$ cat src/rtl/uart_fifo_rx.sv
// UART receive front end: free-running baud tick divider, 16x-oversampled 8N1 receiver
// and a byte FIFO with a registered (non fall-through) read port.
`timescale 1ns/1ps

module uart_fifo_rx #(
    parameter int CLK_FREQ   = 50_000_000,
    parameter int BAUD       = 115200,
    parameter int OVERSAMPLE = 16,
    parameter int FIFO_DEPTH = 16,
    parameter int AE_THRESH  = 1
) (
    input  logic       clk_in,
    input  logic       rst,
    input  logic       rx_serial_data,
    input  logic       rd_en,
    output logic [7:0] dout,
    output logic       almost_empty,
    output logic       empty
);

    localparam int TICK_RATE = BAUD * OVERSAMPLE;
    localparam int DIV       = (CLK_FREQ + TICK_RATE / 2) / TICK_RATE;
    localparam int DIV_W     = (DIV > 1) ? $clog2(DIV) : 1;
    localparam int TICK_W    = (OVERSAMPLE > 1) ? $clog2(OVERSAMPLE) : 1;
    localparam int PTR_W     = (FIFO_DEPTH > 1) ? $clog2(FIFO_DEPTH) : 1;
    localparam int CNT_W     = PTR_W + 1;

    typedef enum logic [1:0] {S_IDLE, S_START, S_DATA, S_STOP} state_t;

    logic [DIV_W-1:0]  div_reg;
    logic              rx_en;
    logic [1:0]        sync_reg;
    logic              rx_line;
    state_t            state_reg, state_next;
    logic [TICK_W-1:0] tick_reg;
    logic [2:0]        bit_reg;
    logic [7:0]        shift_reg;
    logic              tick_last;
    logic              tick_mid;
    logic              sample_bit;
    logic              rx_finish;

    logic [7:0]        mem [FIFO_DEPTH];
    logic [PTR_W-1:0]  wr_ptr_reg, rd_ptr_reg;
    logic [CNT_W-1:0]  count_reg, count_next;
    logic [7:0]        dout_reg;
    logic              empty_reg, ae_reg;
    logic              do_wr, do_rd;

    // Tick divider is free-running; frames are aligned only through the start-bit search.
    always_ff @(posedge clk_in or negedge rst) begin
        if (!rst)
            div_reg <= '0;
        else if (rx_en)
            div_reg <= '0;
        else
            div_reg <= div_reg + DIV_W'(1);
    end
    assign rx_en = (div_reg == DIV_W'(DIV - 1));

    always_ff @(posedge clk_in or negedge rst) begin
        if (!rst)
            sync_reg <= 2'b11;
        else
            sync_reg <= {sync_reg[0], rx_serial_data};
    end
    assign rx_line = sync_reg[1];

    assign tick_last = (tick_reg == TICK_W'(OVERSAMPLE - 1));
    assign tick_mid  = (tick_reg == TICK_W'(OVERSAMPLE / 2 - 1));

    always_ff @(posedge clk_in or negedge rst) begin
        if (!rst)
            state_reg <= S_IDLE;
        else
            state_reg <= state_next;
    end

    always_comb begin
        state_next = state_reg;
        if (rx_en) begin
            case (state_reg)
                S_IDLE:  if (!rx_line) state_next = S_START;
                S_START: if (tick_mid) state_next = rx_line ? S_IDLE : S_DATA;
                S_DATA:  if (tick_last && bit_reg == 3'd7) state_next = S_STOP;
                S_STOP:  if (tick_last) state_next = S_IDLE;
                default: state_next = S_IDLE;
            endcase
        end
    end

    always_comb begin
        sample_bit = rx_en && (state_reg == S_DATA) && tick_last;
        rx_finish  = rx_en && (state_reg == S_STOP) && tick_last && rx_line;
    end

    // Tick counter restarts on every state change so each phase measures from its own entry.
    always_ff @(posedge clk_in or negedge rst) begin
        if (!rst) begin
            tick_reg  <= '0;
            bit_reg   <= '0;
            shift_reg <= '0;
        end else if (rx_en) begin
            if (state_reg != state_next || state_reg == S_IDLE || tick_last)
                tick_reg <= '0;
            else
                tick_reg <= tick_reg + TICK_W'(1);
            if (state_reg == S_START)
                bit_reg <= '0;
            else if (sample_bit)
                bit_reg <= bit_reg + 3'd1;
            if (sample_bit)
                shift_reg <= {rx_line, shift_reg[7:1]};
        end
    end

    assign do_wr = rx_finish && (count_reg != CNT_W'(FIFO_DEPTH));
    assign do_rd = rd_en && (count_reg != '0);

    always_ff @(posedge clk_in) begin
        if (do_wr)
            mem[wr_ptr_reg] <= shift_reg;
    end

    always_comb begin
        count_next = count_reg;
        if (do_wr && !do_rd)
            count_next = count_reg + CNT_W'(1);
        else if (!do_wr && do_rd)
            count_next = count_reg - CNT_W'(1);
    end

    // Flags are registered from the post-update count so they track the same edge as the data.
    always_ff @(posedge clk_in or negedge rst) begin
        if (!rst) begin
            wr_ptr_reg <= '0;
            rd_ptr_reg <= '0;
            count_reg  <= '0;
            dout_reg   <= '0;
            empty_reg  <= 1'b1;
            ae_reg     <= 1'b1;
        end else begin
            if (do_wr)
                wr_ptr_reg <= wr_ptr_reg + PTR_W'(1);
            if (do_rd) begin
                rd_ptr_reg <= rd_ptr_reg + PTR_W'(1);
                dout_reg   <= mem[rd_ptr_reg];
            end
            count_reg <= count_next;
            empty_reg <= (count_next == '0);
            ae_reg    <= (count_next <= CNT_W'(AE_THRESH));
        end
    end

    assign dout         = dout_reg;
    assign empty        = empty_reg;
    assign almost_empty = ae_reg;

endmodule

$ cat config.mk
export PLATFORM = asap7
export DESIGN_NAME = uart_fifo_rx
export DESIGN_NICKNAME = d
export VERILOG_FILES = /design/src/rtl/uart_fifo_rx.sv
export SDC_FILE = /design/constraint.sdc
export NUM_CORES = 1
export LEC_CHECK = 0
export BUFFER_PORTS_ARGS = -buffer_cell BUFx2_ASAP7_75t_R
export CAP_MARGIN = 20
export CORE_UTILIZATION = 37
export CORNER = BC
export CTS_CLUSTER_DIAMETER = 25
export CTS_CLUSTER_SIZE = 40
export DETAILED_ROUTE_END_ITERATION = 16
export PLACE_DENSITY = 0.61
export SETUP_SLACK_MARGIN = 10.0
export SLEW_MARGIN = 20
export SYNTH_ARGS = -nofsm -noshare
export SYNTH_HDL_FRONTEND = slang
export SYNTH_SLANG_ARGS = --single-unit
$ cat constraint.sdc
# times in ps, capacitances in fF
create_clock -name clk_in -period 270 [get_ports clk_in]
set_input_delay 27 -clock clk_in [delete_from_list [all_inputs] [get_ports clk_in]]
set_output_delay 27 -clock clk_in [all_outputs]
set_load 5 [all_outputs]
==> results of run 1 <==
-- routing by layer --
layer / global-route usage / share of wire
M2: 0.184 / 0.44
M4: 0.0171 / 0.054
M6: 0 / 0
M3: 0.151 / 0.50
M7: 0 / 0
M5: 0.0124 / 0.0095
-- logic make-up (layout without fill, tap and decap cells) --
family	count (synthesis)	count (layout)	share of synthesized area
buffers and inverters	165	197	0.0725
other	1	47	0.000345
flip-flops	175	175	0.435
AND/OR/NAND/NOR	354	354	0.254
XOR/XNOR	14	14	0.0177
AO/OA/AOI/OAI	243	243	0.221
-- power by group through the flow --
stage	sequential (mW)	combinational (mW)	clock, mW
floorplan	1.05	0.877	0
global placement	1.07	1.02	0
detailed placement	1.06	1.02	0
CTS	1.03	1.03	0.964
global route	1.04	1.07	0.990
finish	1.03	1.02	0.955
-- through the flow --
step                       util  hold WS [ps]
after floorplan               -          1.21
after global placement    0.392          28.1
after detailed placement  0.392          28.1
after CTS                 0.411          5.95
after global routing      0.412          4.64
final                     0.412          7.57
-- cells in the final DEF, fill, tap and decap left out, drive strengths merged, types with 7 or more instances in the layout --
master       n
AND3        20
DFFASRHQN   47
TIEHI       47
AO21        11
AND2       137
OR4         19
NAND2       81
INV        109
BUF         88
OA21        22
DFFHQN     128
OR3         54
NOR2        20
OAI21       10
AOI21      128
AND4         7
XNOR2       11
OA211       65
-- area by class of cell --
cell class / instances / share of cell area
clock buffer: 23 / 0.0366
tap: 136 / 0.0284
sequential: 175 / 0.395
multi-input combinational: 611 / 0.448
tie: 47 / 0.0147
timing repair buffer: 65 / 0.0402
clock inverter: 8 / 0.00543
inverter: 101 / 0.0316
-- worst paths after layout --
path | from | to | slack [ps] | depth (start not counted)
worst max-delay path | tick_reg[0] | mem[15][6] | 22 | 6
worst min-delay path | rst | shift_reg[2] | 8 | 3
worst max register to register | tick_reg[0] | mem[15][6] | 22 | 6
worst min register to register | sync_reg[0] | sync_reg[1] | 31 | 1
max in group asynchronous | rst | tick_reg[2] | 200 | 4
min in group clk_in | rx_serial_data | sync_reg[0] | 9 | 5
-- timing repair --
action                                  CTS  global route
gates resized for setup                   1             4
endpoints found under the setup margin    1            73
hold buffers                              8             0
pin swaps                                 0             2
endpoints found under the hold margin    32             0
-- tightest hold or removal path, cell delays in order --
cell and delay [ps]:
BUFx2 10, BUFx2 11, BUFx2 42
==> summary.md, run 1 <==
| Metric | Value |
|---|---|
| Share of layout cells above drive strength 1 | `0.347` |
| Hpwl dp | `1740 µm` |
| Area Growth Syn to Fin | `10.1%` |
| Synth top area cells | `DFFHQNx1 (29%), DFFASRHQNx1 (14%), AOI21x1 (12%)` |
| Core region area | `roughly 340 µm²` |
| Synth warnings | `1` |
| CP Max Fanout | `21` |
| Slew Viols, Final | `0` |
| Post-CTS Repair Setup Buffers | `0` |
| Worst skew pair latency | `about 65 ps` |
| Clk root buf | `BUFx4` |
| Via Count | `around 8,200` |
| Worst path max stage delay | `between 40 and 50 ps` |
| Fin Setup TNS | `0 ps` |
| Dpl ws | `approximately 13 ps` |
| FF/Latch Area | `about 55 µm²` |
| Vias in the first global route | `roughly 7,400` |
| Routed Antenna Nets | `0` |
| Endpoints failing hold | `0` |
| Switching Fraction | `0.320` |
| RSZ-0062 raised after global routing | `false` |
| Final min period | `around 250 ps` |
| P_sw | `a little under 1 mW` |
| Pwr dens | `between 20,000 and 25,000 nW/µm²` |
| Global-route usage over all layers | `0.0752` |
| Post-synth top flop | `DFFHQNx1` |
| Hold Crit Class | `input pin to asynchronous set/reset pin` |
| Kind of critical path | `flop to flop` |
| GPL Wtd Cong | `approximately 0.55` |
| DR WL/cell | `between 2 and 2.5 µm` |
| I/O pin count | `14` |
| Final setup violation count | `0` |
| Post-Syn Area | `roughly 130 µm²` |
| PnR worst setup slack | `between 20 and 25 ps` |
| DRC violation total after the first TritonRoute iteration | `roughly 170` |
| Max reg flops | `around 130` |
| Post-synth top cells | `AND2x2 (137), AOI21x1 (128), DFFHQNx1 (128)` |
| Multi-input logic area | `between 60 and 70 µm²` |
| Post-synthesis cell count | `about 950` |
| Placed cells | `roughly 1,100` |
| Initial Util | `0.374` |
| Async set-reset flop share out of synthesis | `0.269` |
| DR DRC count | `0` |
| Yosys cell types | `32` |
| Bufs on Longest Clock Path | `2` |
| Nets | `1,022` |
| Skew final | `between 4 and 5 ps` |
| H-tree depth | `4` |
| Sink Count | `about 180` |
| DR WL M4 | `roughly 140 µm` |
| Leakage | `between 90 and 100 nW` |
| DRT M2 WL | `around 1100 µm` |
| WP data required | `320 ps` |
| Worst Setup End Kind | `flop` |
| Input/output buffers | `13` |
| CTS clk-pin slew, worst paths | `approximately 14 ps` |
| Sequential Power Share | `0.344` |
| Largest net degree at the start of global routing | `35` |
| First-pass GRT wire length | `~4000 µm` |
| Max_cap viols | `0` |
| WL M3 | `1250 µm` |
| Worst slew pin tran | `136 ps` |
| Crit path DAT | `between 200 and 300 ps` |
| Synth top area share | `0.294` |
| CP Cell Sequence | `OR4x1 -> OR5x2 -> OR2x6 -> OR5x2 -> AND2x2 -> AOI21x1` |
| Die X | `approximately 20 µm` |
| Final Instance Count excl. Fillers | `~1,200` |
| Site Rows | `~70` |
| Delay-heaviest family, CP | `simple AND/OR/NAND/NOR gates` |
| Seq/Total Area, Yosys | `0.435` |
| Die area | `roughly 420 µm²` |
| Num CTS Buffers | `17` |
| CTS tree | `built` |
| Design Area, Final | `around 140 µm²` |
| Design Power | `~3 mW` |
| Period utilisation layout | `0.917` |
| Gr ovfl total | `0` |
| Ant diodes | `0` |
| Cell Int Power | `roughly 2 mW` |
| Status | `complete, no violations` |
| DP Area | `133 µm²` |
| Via/cell ratio | `7.03` |
| Worst slew margin | `0.576` |
| FMAX | `around 4000 MHz` |
| Most used cell, CP | `OR5x2` |
| Top-count cell post-synth | `AND2x2` |
| DRT Pass-1 Iters | `4` |
| Detailed-route wire length | `about 2500 µm` |
| Buffers and inverters on the worst path | `0` |
| Fillers | `1,626` |
| Worst setup SP type | `flop` |
| Yosys reg bits | `between 150 and 200` |
| Crit path max-delay cell type | `OR5x2` |
| Clock share of power | `0.317` |
| Comb pwr share | `0.340` |
| Die height | `20.5 µm` |
| Syn Area/Cell | `0.133 µm²` |
| Cell taking the most area after synthesis | `DFFHQNx1` |
| Max IR drop VDD | `0.00718 V` |
No activity file was read; power rests on OpenSTA's default activity.
==> run 2, diff against run 1 <==
CORE_UTILIZATION = 57   (was 37)
PLACE_DENSITY = 0.83   (was 0.61)
==> run 2 against run 1 <==
Via count is 2.0% higher; design area is 0.21% lower; routed wire length is 7.5% lower; sequential share of layout area is 0.083 points higher; clock power is 7.7% lower; utilization is 23 points higher; largest power group unchanged.
==> summary.md, run 2 (synthesized netlist as in run 1, its figures left out) <==
| Metric | Value |
|---|---|
| Kind of critical path | `flop to flop` |
| H-tree depth | `4 (unchanged)` |
| DRC violation total after the first TritonRoute iteration | `200 (+18%)` |
| Num CTS Buffers | `17 (unchanged)` |
| Initial Util | `0.586 (+0.212)` |
| Period utilisation layout | `0.944 (+0.0276)` |
| Hpwl dp | `1640 µm (-5.4%)` |
| Hold WS | `6.91 ps (-0.658 ps)` |
| Die height | `16.9 µm (-18%)` |
| FMAX | `3920 MHz (-2.9%)` |
| WP data required | `325 ps (+5 ps)` |
| Detailed-route wire length | `2330 µm (-7.5%)` |
| Die X | `16.9 µm (-18%)` |
| Pwr dens | `21,100 nW/µm² (-2.4%)` |
| CP Max Fanout | `16 (-24%)` |
| Worst skew pair latency | `65 ps (about the same)` |
| Sink Count | `175 (unchanged)` |
| Status | `complete, no violations` |
| Worst Setup End Kind | `flop` |
| Leakage | `91.4 nW (-0.89%)` |
| Share of layout cells above drive strength 1 | `0.348 (+0.00165)` |
| Leading cell type in the layout, fill and taps excluded | `AND2x2` |
| Worst slew margin | `0.515 (-0.0613)` |
| Ant diodes | `0 (unchanged)` |
| Die area | `286 µm² (-32%)` |
| Via/cell ratio | `7.36 (+4.7%)` |
| CTS clk-pin slew, worst paths | `16 ps (+2 ps)` |
| DR WL/cell | `2.05 µm (-5.1%)` |
| Slew Viols, Final | `0 (unchanged)` |
| CP Cell Sequence | `OR4x1 -> OR5x2 -> NOR2x1 -> AND4x1 -> BUFx3 -> OA21x2` |
| Max_cap viols | `0 (unchanged)` |
| Worst setup SP type | `flop` |
| Max IR drop VDD | `0.00769 V (+7.1%)` |
| Worst slew pin tran | `155 ps (+19.6 ps)` |
| Crit path max-delay cell type | `OR5x2` |
| Vias in the first global route | `7,724 (+4.4%)` |
| Core region area | `217 µm² (-36%)` |
| First-pass GRT wire length | `3780 µm (-3.4%)` |
| Largest net degree at the start of global routing | `42 (+20%)` |
| Crit path DAT | `310 ps (+13 ps)` |
| Max reg flops | `128 (unchanged)` |
| Final min period | `255 ps (+7.46 ps)` |
| Hold Crit Class | `input pin to flop` |
| GPL Wtd Cong | `0.566 (+3.4%)` |
| DRT Pass-1 Iters | `3 (-1)` |
| Via Count | `8,365 (+2.0%)` |
| Site Rows | `54 (-21%)` |
| Routed Antenna Nets | `0 (unchanged)` |
| Gr ovfl total | `0 (unchanged)` |
| Worst path max stage delay | `50 ps (about the same)` |
| DR DRC count | `0 (unchanged)` |
| Clk root buf | `BUFx4` |
| Global-route usage over all layers | `0.103 (+0.0281)` |
| Bufs on Longest Clock Path | `2 (unchanged)` |
| Area Growth Syn to Fin | `9.88%` |
| Final Instance Count excl. Fillers | `1,136 (-2.6%)` |
| Skew final | `5.36 ps (+1.11 ps)` |
| Endpoints failing hold | `0 (unchanged)` |
| DP Area | `132 µm² (-0.77%)` |
| Nets | `1,019 (-0.29%)` |
| RSZ-0062 raised after global routing | `true` |
| Input/output buffers | `13 (unchanged)` |
| Buffers and inverters on the worst path | `1 (+1)` |
| Fin Setup TNS | `0 ps (unchanged)` |
| Fillers | `1,041 (-36%)` |
| Commonest non-fill, non-tap cells in the layout | `AND2x2 (137), AOI21x1 (128), DFFHQNx1 (128)` |
| CTS tree | `built` |
| Final setup violation count | `0 (unchanged)` |
| Design Area, Final | `139 µm² (-0.21%)` |
| Placed cells | `1,096 (-2.8%)` |
| Delay-heaviest family, CP | `simple AND/OR/NAND/NOR gates` |
| I/O pin count | `14 (unchanged)` |
run 2: changes by cell type in the layout (fill, tap and decap cells not counted), sizes merged:
cell / delta
BUF: -5
CKINVDC: +5
INV: -2
run 2: cell type report:
cell class | instances | area [µm²] | share of cell area
multi-input cells | 611 | 62.7 | 0.450
flip-flops and latches | 175 | 55.1 | 0.396
repair buffers | 62 | 5.41 | 0.0388
inverters | 101 | 4.42 | 0.0317
clock buffers | 21 | 4.29 | 0.0308
well taps | 108 | 3.15 | 0.0226
clock inverters | 11 | 2.13 | 0.0153
tie cells | 47 | 2.06 | 0.0148
run 2: worst paths after layout:
path	startpoint	cells after the start	endpoint	slack [ps]
worst max-delay path	tick_reg[2]	6	mem[13][5]	15
worst min-delay path	rx_serial_data	5	sync_reg[0]	7
worst max register to register	tick_reg[2]	6	mem[13][5]	15
worst min register to register	sync_reg[0]	1	sync_reg[1]	31
max in group asynchronous	rst	4	count_reg[0]	188
min in group asynchronous	rst	3	div_reg[3]	8
run 2: worst register-to-register path, stage delays in order (launching register included):
cell and delay [ps]:
DFFASRHQNx1 43, OR4x1 33, OR5x2 50, NOR2x1 36, AND4x1 30, BUFx3 26, OA21x2 29
run 2: metrics by stage:
step / util / power [mW] / setup slack [ps]
3_3_place_gp: 0.610 / 2.07 / 6.36
2_1_floorplan: - / 1.92 / 10.2
4_1_cts: 0.642 / 2.93 / 10.2
5_1_grt: 0.643 / 3.00 / 8.55
6_report: 0.643 / 2.93 / 15.0
3_5_place_dp: 0.610 / 2.07 / 4.64
run 2: metal layers:
metal	track usage	up-vias	routed length (µm)
M7	0	-	0
M6	0	0	0
M5	0.0226	0	34
M4	0.0243	29	257
M3	0.218	483	1210
M2	0.237	4602	829
M1	-	3251	-
run 2: timing repair:
| action | 4_1_cts | 5_1_grt |
|---|---|---|
| setup buffers | 0 | 0 |
| pin swaps | 2 | 3 |
| hold buffers | 8 | 0 |
| hold endpoints to repair | 35 | 0 |
| cloned | 0 | 0 |
| setup endpoints to repair | 61 | 108 |
| gates resized for setup | 1 | 7 |
run 2: report_power, final:
part           total [mW]  internal, mW  switching, mW
clock network       0.881         0.475          0.405
registers            1.03         0.990         0.0419
logic                1.02         0.503          0.518
total                2.93          1.97          0.966
==> run 3, diff against run 2 <==
CORE_UTILIZATION = 63   (was 57)
PLACE_DENSITY = 0.87   (was 0.83)
clock period = 273 ps   (was 270 ps; I/O delays follow)
==> run 3 against run 2 <==
Global-route usage increased by 0.77 points; non-clock buffer count shrank 4; combinational power hardly changed.
==> summary.md, run 3 (synthesized netlist as in run 1, its figures left out) <==
| Metric | Value |
|---|---|
| Status | `complete, no violations` |
| Worst Setup End Kind | `flop` |
| Period utilisation layout | `0.950 (+0.00573)` |
| Design Area, Final | `138 µm² (-1.1%)` |
| Nets | `1,015 (-0.39%)` |
| Leading cell type in the layout, fill and taps excluded | `AND2x2` |
| Worst skew pair latency | `64 ps (about the same)` |
| Leakage | `90.9 nW (-0.52%)` |
| Detailed-route wire length | `2330 µm (-0.21%)` |
| Largest net degree at the start of global routing | `48 (+14%)` |
| Ant diodes | `0 (unchanged)` |
| Max_cap viols | `0 (unchanged)` |
| Number of cells on the worst reg-to-reg path | `6 (unchanged)` |
| Worst path max stage delay | `51 ps (about the same)` |
| Hpwl dp | `1640 µm (-0.27%)` |
| First-pass GRT wire length | `3780 µm (-0.11%)` |
| I/O pin count | `14 (unchanged)` |
| CTS tree | `built` |
| Crit path DAT | `308 ps (-2 ps)` |
| Kind of critical path | `flop to flop` |
| Num CTS Buffers | `17 (unchanged)` |
| Core region area | `199 µm² (-8.3%)` |
| FF-to-FF setup slack | `14 ps (about the same)` |
| Critical path depth | `6 (unchanged)` |
| Worst setup SP type | `flop` |
| DRT Pass-1 Iters | `4 (+1)` |
| RSZ-0062 raised after global routing | `false` |
| Post-CTS Repair Setup Buffers | `0 (unchanged)` |
| GPL Wtd Cong | `0.570 (+0.78%)` |
| Die X | `16.2 µm (-4.3%)` |
| DP Area | `132 µm² (-0.35%)` |
| Max reg flops | `128 (unchanged)` |
| CTS clk-pin slew, worst paths | `16 ps (about the same)` |
| Reg2reg end | `mem[15][2]` |
| Slew Viols, Final | `0 (unchanged)` |
| Setup crit start | `tick_reg[2]` |
| Endpoints failing hold | `0 (unchanged)` |
| CP Cell Sequence | `OR4x1 -> OR5x2 -> OR2x6 -> OR5x2 -> AND2x2 -> AOI21x1` |
| Buffers and inverters on the worst path | `0 (-1)` |
| DR WL/cell | `2.06 µm (+0.49%)` |
| DRC violation total after the first TritonRoute iteration | `173 (-14%)` |
| H-tree depth | `4 (unchanged)` |
| Skew final | `5.02 ps (-0.332 ps)` |
| Delay-heaviest family, CP | `simple AND/OR/NAND/NOR gates` |
| Gr ovfl total | `0 (unchanged)` |
| Max IR drop VDD | `0.0107 V (+39%)` |
| Crit path max-delay cell type | `OR5x2` |
| WP data required | `322 ps (-4 ps)` |
| Fillers | `977 (-6.1%)` |
| DR DRC count | `0 (unchanged)` |
| Die area | `262 µm² (-8.4%)` |
| Worst slew margin | `0.472 (-0.0424)` |
| Input/output buffers | `13 (unchanged)` |
| Sink Count | `175 (unchanged)` |
| Final min period | `259 ps (+4.40 ps)` |
| Commonest non-fill, non-tap cells in the layout | `AND2x2 (137), AOI21x1 (128), DFFHQNx1 (128)` |
| Routed Antenna Nets | `0 (unchanged)` |
| Initial Util | `0.638 (+0.0527)` |
| Via Count | `8,271 (-1.1%)` |
| Hold Crit Class | `input pin to asynchronous set/reset pin` |
| Bufs on Longest Clock Path | `2 (unchanged)` |
| Area Growth Syn to Fin | `8.65%` |
| FMAX | `3860 MHz (-1.7%)` |
| Share of layout cells above drive strength 1 | `0.345 (-0.00352)` |
| Worst slew pin tran | `169 ps (+13.6 ps)` |
| Via/cell ratio | `7.33 (-0.42%)` |
| CP Max Fanout | `21 (+5)` |
| Most used cell, CP | `OR5x2` |
| Final setup violation count | `0 (unchanged)` |
| CP endpoint | `mem[15][2]` |
| Die height | `16.2 µm (-4.3%)` |
| Fin Setup TNS | `0 ps (unchanged)` |
| Design Power | `2.90 mW (-1.0%)` |
| Pwr dens | `21,100 nW/µm² (about the same)` |
| Clk root buf | `BUFx4` |
| Global-route usage over all layers | `0.111 (+0.00775)` |
| Reg2reg start | `tick_reg[2]` |
| Site Rows | `52 (-3.7%)` |
| Vias in the first global route | `7,561 (-2.1%)` |
run 3: changes by cell type in the layout (fill, tap and decap cells not counted), moves of 2 or more:
cell / change
BUFx12: +2
BUFx2: -3
BUFx6f: -3
CKINVDCx5p33: -4
INVx3: -3
INVx5: +2
INVx6: +3
run 3: repair_timing:
item,4_1_cts,5_1_grt
resized for setup,6,1
hold buffers,6,0
pin swaps,1,0
setup endpoints to repair,58,2
hold endpoints to repair,14,0
run 3: worst min-delay path by stage:
stage                               to  slack (ps)  cells after the start
after global routing        div_reg[4]         0.4                      2
after detailed placement   sync_reg[0]          29                      1
after floorplan           almost_empty           2                      0
after global placement     sync_reg[0]          28                      1
final                       div_reg[1]         0.1                      2
after CTS                   div_reg[3]           6                      2
run 3: final cells by class:
| type | instances | area (µm²) | area share |
|---|---|---|---|
| Timing Repair Buffer | 58 | 4.91 | 0.0357 |
| Inverter | 101 | 4.42 | 0.0321 |
| Clock buffer | 24 | 4.65 | 0.0338 |
| Clock inverter | 8 | 0.831 | 0.00603 |
| Tap cell | 104 | 3.03 | 0.0220 |
| Tie cell | 47 | 2.06 | 0.0149 |
| Multi-Input combinational cell | 611 | 62.7 | 0.455 |
| Sequential cell | 175 | 55.1 | 0.400 |
run 3: metal layers:
layer | track usage | vias to the layer above | part of all wire | wire length, µm
M1 | - | 3243 | - | -
M2 | 0.263 | 4561 | 0.37 | 859
M3 | 0.235 | 440 | 0.53 | 1230
M4 | 0.0220 | 27 | 0.091 | 211
M5 | 0.0194 | 0 | 0.011 | 26
M6 | 0 | 0 | 0 | 0
M7 | 0 | - | 0 | 0
run 3: power by group:
part	leakage [nW]	internal, mW	switching [mW]
logic	64.5	0.491	0.510
registers	21.3	0.980	0.0415
clock network	5.05	0.494	0.388
run 3: stage by stage:
stage | hold slack [ps] | cells | setup slack (ps) | util
final | 0.0986 | 1128 | 13.6 | 0.693
after global routing | 0.428 | 1128 | 10.6 | 0.693
after CTS | 5.78 | 1128 | 16.8 | 0.693
after detailed placement | 28.6 | 1090 | 3.20 | 0.662
after global placement | 28.4 | 1090 | 8.04 | 0.662
after floorplan | 1.51 | 998 | 13.2 | -
